`src/rtl/breath_envelope_gen.sv`:
```
// rtl/breath_envelope_gen.sv - LED breathing envelope sequencer (rise, hold high, fall, hold low)
//
// Produces the brightness level that drives the sigma-delta PWM duty input.
// Ports:
//   clk        system clock
//   rst_n      asynchronous active-low reset
//   en         envelope enable; low requests a fade-out to dark
//   mode       0 = continuous breathing, 1 = one-shot
//   start      one-cycle pulse launching a one-shot cycle from IDLE
//   rate_sel   step period = max(PRESCALE >> rate_sel, 1) clock cycles
//   level      current brightness (0..2^LEVEL_W-1)
//   level_stb  one-cycle pulse in the cycle a new level first appears
//   phase      IDLE=0, RISE=1, HOLD_HI=2, FALL=3, HOLD_LO=4
//   busy       high while not IDLE
//   done       one-cycle pulse on the return to IDLE
module breath_envelope_gen #(
    parameter int LEVEL_W       = 4,
    parameter int PRESCALE      = 524288,
    parameter int PRESCALE_W    = 20,
    parameter int HOLD_HI_STEPS = 8,
    parameter int HOLD_LO_STEPS = 8
) (
    input  logic               clk,
    input  logic               rst_n,
    input  logic               en,
    input  logic               mode,
    input  logic               start,
    input  logic [1:0]         rate_sel,
    output logic [LEVEL_W-1:0] level,
    output logic               level_stb,
    output logic [2:0]         phase,
    output logic               busy,
    output logic               done
);

    localparam logic [LEVEL_W-1:0] LMAX = '1;
    localparam int HOLD_MAX = (HOLD_HI_STEPS > HOLD_LO_STEPS) ? HOLD_HI_STEPS : HOLD_LO_STEPS;
    localparam int HOLD_W   = (HOLD_MAX < 2) ? 1 : $clog2(HOLD_MAX);
    // Last count value of each hold; unused when the matching hold is 0 steps.
    localparam logic [HOLD_W-1:0] HI_LAST = HOLD_W'(HOLD_HI_STEPS - 1);
    localparam logic [HOLD_W-1:0] LO_LAST = HOLD_W'(HOLD_LO_STEPS - 1);

    typedef enum logic [2:0] {
        S_IDLE    = 3'd0,
        S_RISE    = 3'd1,
        S_HOLD_HI = 3'd2,
        S_FALL    = 3'd3,
        S_HOLD_LO = 3'd4
    } state_t;

    state_t                state;
    state_t                state_n;
    logic [LEVEL_W-1:0]    level_n;
    logic                  stb_n;
    logic [PRESCALE_W-1:0] presc;
    logic [PRESCALE_W-1:0] period_m1;
    logic [HOLD_W-1:0]     hold_cnt;
    logic [HOLD_W-1:0]     hold_n;
    logic                  abort;
    logic                  tick;
    logic                  stop;
    logic                  changed;

    // Step period minus one, clamped so a zero period behaves as one cycle.
    function automatic logic [PRESCALE_W-1:0] step_period_m1(input logic [1:0] rs);
        int p;
        p = PRESCALE >> rs;
        if (p < 1) begin
            p = 1;
        end
        return PRESCALE_W'(p - 1);
    endfunction

    assign tick    = (presc == period_m1);
    // A fade-out is wanted either from a latched disable or from en low right now,
    // so the state reacts on the very edge that first sees en low.
    assign stop    = abort | ~en;
    assign changed = (state_n != state);
    assign phase   = state;

    always_comb begin
        state_n = state;
        level_n = level;
        stb_n   = 1'b0;
        hold_n  = hold_cnt;
        case (state)
            S_IDLE: begin
                if (en && (!mode || start)) begin
                    state_n = S_RISE;
                end
            end
            S_RISE: begin
                if (tick && (level != LMAX)) begin
                    level_n = level + 1'b1;
                    stb_n   = 1'b1;
                end
                // The increment on a tick still lands even when the fade-out wins.
                if (stop) begin
                    state_n = S_FALL;
                end else if (tick && (level_n == LMAX)) begin
                    state_n = (HOLD_HI_STEPS == 0) ? S_FALL : S_HOLD_HI;
                end
            end
            S_HOLD_HI: begin
                if (stop) begin
                    state_n = S_FALL;
                end else if (tick) begin
                    if (hold_cnt == HI_LAST) begin
                        state_n = S_FALL;
                    end else begin
                        hold_n = hold_cnt + 1'b1;
                    end
                end
            end
            S_FALL: begin
                if (tick) begin
                    if (level != '0) begin
                        level_n = level - 1'b1;
                        stb_n   = 1'b1;
                    end
                    if (level_n == '0) begin
                        if (stop) begin
                            state_n = S_IDLE;
                        end else if (HOLD_LO_STEPS == 0) begin
                            state_n = (!mode && en) ? S_RISE : S_IDLE;
                        end else begin
                            state_n = S_HOLD_LO;
                        end
                    end
                end
            end
            S_HOLD_LO: begin
                if (stop) begin
                    state_n = S_IDLE;
                end else if (tick) begin
                    if (hold_cnt == LO_LAST) begin
                        state_n = (!mode && en) ? S_RISE : S_IDLE;
                    end else begin
                        hold_n = hold_cnt + 1'b1;
                    end
                end
            end
            default: begin
                state_n = S_IDLE;
            end
        endcase
        if (state_n != state) begin
            hold_n = '0;
        end
    end

    always_ff @(posedge clk or negedge rst_n) begin
        if (!rst_n) begin
            state     <= S_IDLE;
            level     <= '0;
            level_stb <= 1'b0;
            busy      <= 1'b0;
            done      <= 1'b0;
            presc     <= '0;
            period_m1 <= step_period_m1(2'd0);
            hold_cnt  <= '0;
            abort     <= 1'b0;
        end else begin
            state     <= state_n;
            level     <= level_n;
            level_stb <= stb_n;
            busy      <= (state_n != S_IDLE);
            done      <= (state != S_IDLE) && (state_n == S_IDLE);
            hold_cnt  <= hold_n;
            abort     <= (state_n == S_IDLE) ? 1'b0 : (abort | (~en & (state != S_IDLE)));
            presc     <= (changed || tick || (state == S_IDLE)) ? '0 : presc + 1'b1;
            // rate_sel is only taken at step boundaries so a step is never stretched or cut.
            if (changed || tick) begin
                period_m1 <= step_period_m1(rate_sel);
            end
        end
    end

endmodule

```
`config.mk`:
```
export PLATFORM = ihp-sg13g2
export DESIGN_NAME = breath_envelope_gen
export DESIGN_NICKNAME = d
export VERILOG_FILES = /design/src/rtl/breath_envelope_gen.sv
export SDC_FILE = /design/constraint.sdc
export NUM_CORES = 1
export LEC_CHECK = 0
export ABC_CLOCK_PERIOD_IN_PS = 3280
export BUFFER_PORTS_ARGS = -buffer_cell sg13g2_buf_1
export CAP_MARGIN = 20
export CELL_PAD_IN_SITES_DETAIL_PLACEMENT = 0
export CELL_PAD_IN_SITES_GLOBAL_PLACEMENT = 1
export CORE_ASPECT_RATIO = 2
export CORE_MARGIN = 20
export CORE_UTILIZATION = 45
export CTS_CLUSTER_SIZE = 6
export DETAILED_ROUTE_END_ITERATION = 8
export HOLD_SLACK_MARGIN = 0.03
export PLACE_DENSITY = 0.85
export RECOVER_POWER = 50
export SETUP_SLACK_MARGIN = 0.3
export SYNTH_ARGS = -nofsm -noshare
export SYNTH_HDL_FRONTEND = slang
export SYNTH_SLANG_ARGS = --single-unit
```
`constraint.sdc`:
```
create_clock -name clk -period 3.28 [get_ports clk]
set_clock_uncertainty 0.05 [all_clocks]
set_input_delay 0.164 -clock clk [delete_from_list [all_inputs] [get_ports clk]]
set_output_delay 0.164 -clock clk [all_outputs]
set_load 0.005 [all_outputs]
```
[Word level (Yosys, flattened, before mapping)]
Cells that the tools add are included.
Operators by class
  add/subtract/negate cells: 5
  order comparisons: 1
  equality and inequality tests: 12
  shift operators: 1
  mux-type cells: 34
  bitwise gates (word level): 4
  reduce and logical (&&, ||, !) cells: 21
Operator list (count)
  20-bit two-way mux: 3
  3-bit two-way mux: 17
  32-bit by 2-bit less-than comparator with 1-bit output (second input constant): 1
  20-bit by 2-bit >> shifter with 32-bit output (first input constant): 1
  4-bit two-way mux: 6
  20-bit by 1-bit adder with 20-bit output (second input constant): 1
  20-bit equality test: 1
  20-bit by 2-bit subtractor with 20-bit output (second input constant): 1
  3-bit case mux with 5 select lines: 1
  4-bit case mux with 2 select lines: 1
  3-bit by 2-bit equality test with 1-bit output (second input constant): 2
  3-bit equality test (second input constant): 2
  3-bit zero test: 2
  2-bit nonzero test: 3
  3-bit nonzero test: 2
  1-bit logical AND: 5
  1-bit two-way mux: 5
  4-bit by 1-bit adder with 4-bit output (second input constant): 1
  4-bit equality test (second input constant): 1
  4-bit zero test: 1
  2-bit by 1-bit inequality test with 1-bit output (second input constant): 2
  4-bit inequality test (second input constant): 1
  4-bit AND reduction: 1
  4-bit nonzero test: 1
  13 further kinds: 16
Storage, ports and cells
  bits in registers: 54
  input bits: 7
  logic and storage cells: 87

[Logic depth before layout (Yosys ltp)]
  word-level depth: 13
  mapped depth: 8
  depth with buffers taken out: 7

[Worst setup path before layout]
OpenSTA, ideal clock, no wires.
  kind: reg2reg
  start: register presc[4]
  end: register abort
  arrival time: 1.255 ns
  data required time: 3.103 ns
  slack: 1.848 ns
  cell stages (with the launch flop): 9
  buffers on the path: 2
  period minus slack after synthesis: 1.432 ns
  path through: dfrbpq_1 > nand4_1 > nor4_2 > and2_1 > buf_8 > buf_16 > nand3_1 > a221oi_1 > a21oi_1
Between the ends
  word-level cells in the longest chain between the ends: 11
  elaborated cells on any way between the ends: 16
  those cells by class: eq/ne: 2; mux: 11; reduce/logical: 3
Ends and longest elaborated chain
  from (decl): line 55  | logic [PRESCALE_W-1:0] presc;
  from (signal assigned): line 171  | presc <= (changed || tick || (state == S_IDLE)) ? '0 : presc + 1'b1;
  20-bit equality test *: line 74  | assign tick = (presc == period_m1);
  1-bit logical AND: line 93  | if (tick && (level != LMAX)) begin
  4-bit two-way mux: line 93
  4-bit two-way mux: line 86  | case (state)
  4-bit equality test: line 100  | end else if (tick && (level_n == LMAX)) begin
  1-bit logical AND: line 100
  3-bit two-way mux: line 100
  3-bit two-way mux: line 98  | if (stop) begin
  3-bit case mux with 5 select lines *: line 86
  3-bit zero test *: line 170  | abort <= (state_n == S_IDLE) ? 1'b0 : (abort | (~en & (state != S_IDLE)));
  1-bit two-way mux *: line 170
  to (signal assigned): line 170
  to (decl): line 59  | logic abort;
Every way passes the cells marked *; elsewhere a longest branch is shown, timed or not. The select of a mux whose other input is x is not followed.
A chain may end at the register's enable or synchronous reset.

[Final worst setup path]
  start: register presc[4]
  end: register level[2]
Between the ends
  word-level cells in the longest chain between the ends: 5
  elaborated cells on any way between the ends: 7
  those cells by class: eq/ne: 2; mux: 3; reduce/logical: 2
Ends and longest elaborated chain
  20-bit equality test *: line 74
  1-bit logical AND: line 93
  4-bit two-way mux: line 93
  4-bit two-way mux: line 86
  4-bit case mux with 2 select lines: line 86
  to (signal assigned): line 165  | level <= level_n;
  to (decl): line 29  | output logic [LEVEL_W-1:0] level,
Marks and branches as above.

==> reports/metrics.yaml <==
run_status:
  run_status: "finished, final reports clean"
placement:
  gp_congestion: 0.492
  hpwl_um: 5310
  dp_cells: 266
  io_buffers: 16
logic_synthesis:
  synth_mux_area_share_pct: 0.983
  synth_cells: 243
  synth_xor_area_share_pct: 9.36
  synth.cell_area_um2: 3880
  ys_ff_latch: 37
  synth_comb_area_leader: "simple AND/OR/NAND/NOR gates"
  yosys_most_used_dff: "dfrbpq_1"
  syn_avg_cell_area_um2: 16.0
  seq_area_frac_synth_pct: 46.7
  yosysWarningCount: 1
  syn_nets: 250
  synth_compound_area_share_pct: 9.64
  netlist-cell-type-count: 31
  synth-simple-area-share_pct: 29.1
timing:
  max_freq_mhz: 550
  setup-violations-final: 0
  maxSlewViolCount: 0
  slew_headroom_pct: 84.7
  hold_slack_ns: 0.0948
  rsz0062_at_grt: "false"
  hold_violations: 0
  worstMarginPinSlew_ns: 0.384
  fin_crit_ns: 1.82
  tns_ns: 0
  post-route-period-util_pct: 55.4
  drv_fanout: 0
hold_path:
  min_path_type: "input port to flip-flop"
  whs_path_depth: 3
clocking:
  cts_setup_buffers: 0
  cts_sinks: 37
  cts_buffer_depth: 2
  cts_tree: "built"
  holdBufCountCts: 0
  cts_made_buffers: 9
  path_clk_slew_ns: 0.04
  cts-root-buf: "buf_4"
  cts_resized: 0
  cts.htree.levels: 3
  clock_latency_ns: 0.22
cells_and_area:
  nets: 284
  area_delta_synth_final_pct: 6.69
  final_common_cell: "nor2_1"
  layoutNonFillerInstCount: 278
  n_fill_cell: 498
  multi_input_area_um2: 1900
  seqCellArea_um2: 1810
  antennaDiodeCount: 0
  layout.cells.most_common_list: "41 x nor2_1, 37 x dfrbpq_1, 32 x buf_1"
  drive_above_1_share_pct: 5.04
floorplanning:
  die_w_um: 106
  ioPinCount: 17
  initial_core_util_pct: 46.2
  rows: 34
  die_area_um2: 18100
  taps: 0
  fp.dieH_um: 171
  coreArea_um2: 8390
worst_setup_path:
  cp.required_ns: 3.34
  critPathKind: "flip-flop to flip-flop"
  slowest_delay_ns: 0.29
  path_cells: "nand4_1, nor4_2, and2_1, buf_1, nand3_1, a221oi_1, or3_1"
  cp_max_fo: 8
  end_kind: "flip-flop"
  reg2reg_depth: 7
  arrival_ns: 1.87
  startpoint_type: "flip-flop"
  crit_slowest_cell: "nand4_1"
global_routing:
  grt_max_degree: 9
  antenna_found_initial: 0
  grt_pass1_wl_um: 10800
  grt_usage_pct: 5.62
  grt_pass1_vias: 1782
  grt-ovfl-total: 0
detailed_routing:
  vias: 1842
  drt_pre_antenna_iters: 4
  drt.antenna.violating_nets: 0
  route.detailed.wl_per_inst_um: 24.2
  drt_iter0_markers: 139
  via_per_inst: 6.63
  routed_wl_um: 6720
  drc: 0
pwr:
  power.density_nw_per_um2: 195
  irDropWorstVdd_uv: 1310
  p_leak_uw: 0.278
flow_run:
  drv_cap: 0
stage by stage:
step	instance area, µm²	utilization [%]	total power, µW	setup WS (ns)
2_1_floorplan	3880	-	603	1.85
3_3_place_gp	3990	47.6	612	1.51
3_5_place_dp	3990	47.6	612	1.48
4_1_cts	4140	49.3	812	1.46
5_1_grt	4140	49.3	830	1.35
6_report	4140	49.3	807	1.46
sequential cells by signal, indices dropped and copies added, names as in the netlist:
name / flops
abort: 1
period_m1: 3
level: 4
presc: 20
level_stb: 1
hold_cnt: 3
done: 1
busy: 1
phase: 3
worst max-delay path, delay by kind of cell (launching register included):
| family | cells | cell delay, ns |
|---|---|---|
| and+or+nand+nor | 5 | 1.04 |
| buffers and inverters | 1 | 0.20 |
| AOI/OAI and AO/OA | 1 | 0.17 |
| DFF | 1 | 0.23 |
synthesized netlist by cell type (2+ instances only):
master / instances / area, µm²
or2_1: 3 / 27.2
a221oi_1: 6 / 87.1
nand3b_1: 2 / 25.4
nor2b_1: 2 / 18.1
buf_1: 7 / 50.8
nor4_1: 5 / 54.4
a21oi_1: 13 / 118
a21o_1: 3 / 38.1
nor4_2: 2 / 43.5
nand4_1: 12 / 131
xnor2_1: 8 / 116
nand2b_1: 5 / 45.4
nor2_1: 41 / 298
and2_1: 5 / 45.4
nand3_1: 18 / 163
a22oi_1: 2 / 21.7
nor3_1: 6 / 54.4
and3_1: 3 / 38.1
o21ai_1: 12 / 109
dfrbpq_1: 37 / 1810
inv_1: 8 / 43.5
nand2_1: 18 / 131
xor2_1: 17 / 247
worst paths after layout:
| kind | from | end | slack [ns] |
|---|---|---|---|
| max reg2reg | presc[4] | level[2] | 1.46 |
| min | rate_sel[0] | period_m1[16] | 0.09 |
| min in group asynchronous | rst_n | phase[0] | 0.19 |
| min reg2reg | period_m1[16] | period_m1[16] | 0.25 |
| max | presc[4] | level[2] | 1.46 |
| max in group asynchronous | rst_n | level[3] | 2.26 |
layout make-up:
cell class              count  share of cell area, %
flip-flops and latches     37                   43.8
inverters                   8                   1.05
clock buffers               9                   3.16
multi-input cells         189                   46.0
repair buffers             32                   5.61
clock inverters             3                  0.395
where the power goes:
| part | internal [µW] | total [µW] | switching (µW) |
|---|---|---|---|
| logic | 2.62 | 10.0 | 7.36 |
| clock network | 103 | 201 | 98.0 |
| registers | 595 | 595 | 0.0000000000000168 |
| total | 701 | 807 | 105 |
per-layer routing:
metal | global-route usage [%] | up-vias | routed length (µm)
Metal1 | - | 948 | -
Metal2 | 17.1 | 823 | 4110
Metal3 | 6.46 | 69 | 2180
Metal4 | 0.411 | 2 | 435
Metal5 | 0 | - | 1
cells by family after synthesis:
| kind of cell | after synthesis |
|---|---|
| xor+xnor | 25 |
| mux | 2 |
| flops | 37 |
| buf+inv | 17 |
| compound gates | 36 |
| simple gates | 126 |
Power figures use the tool's default switching activity.
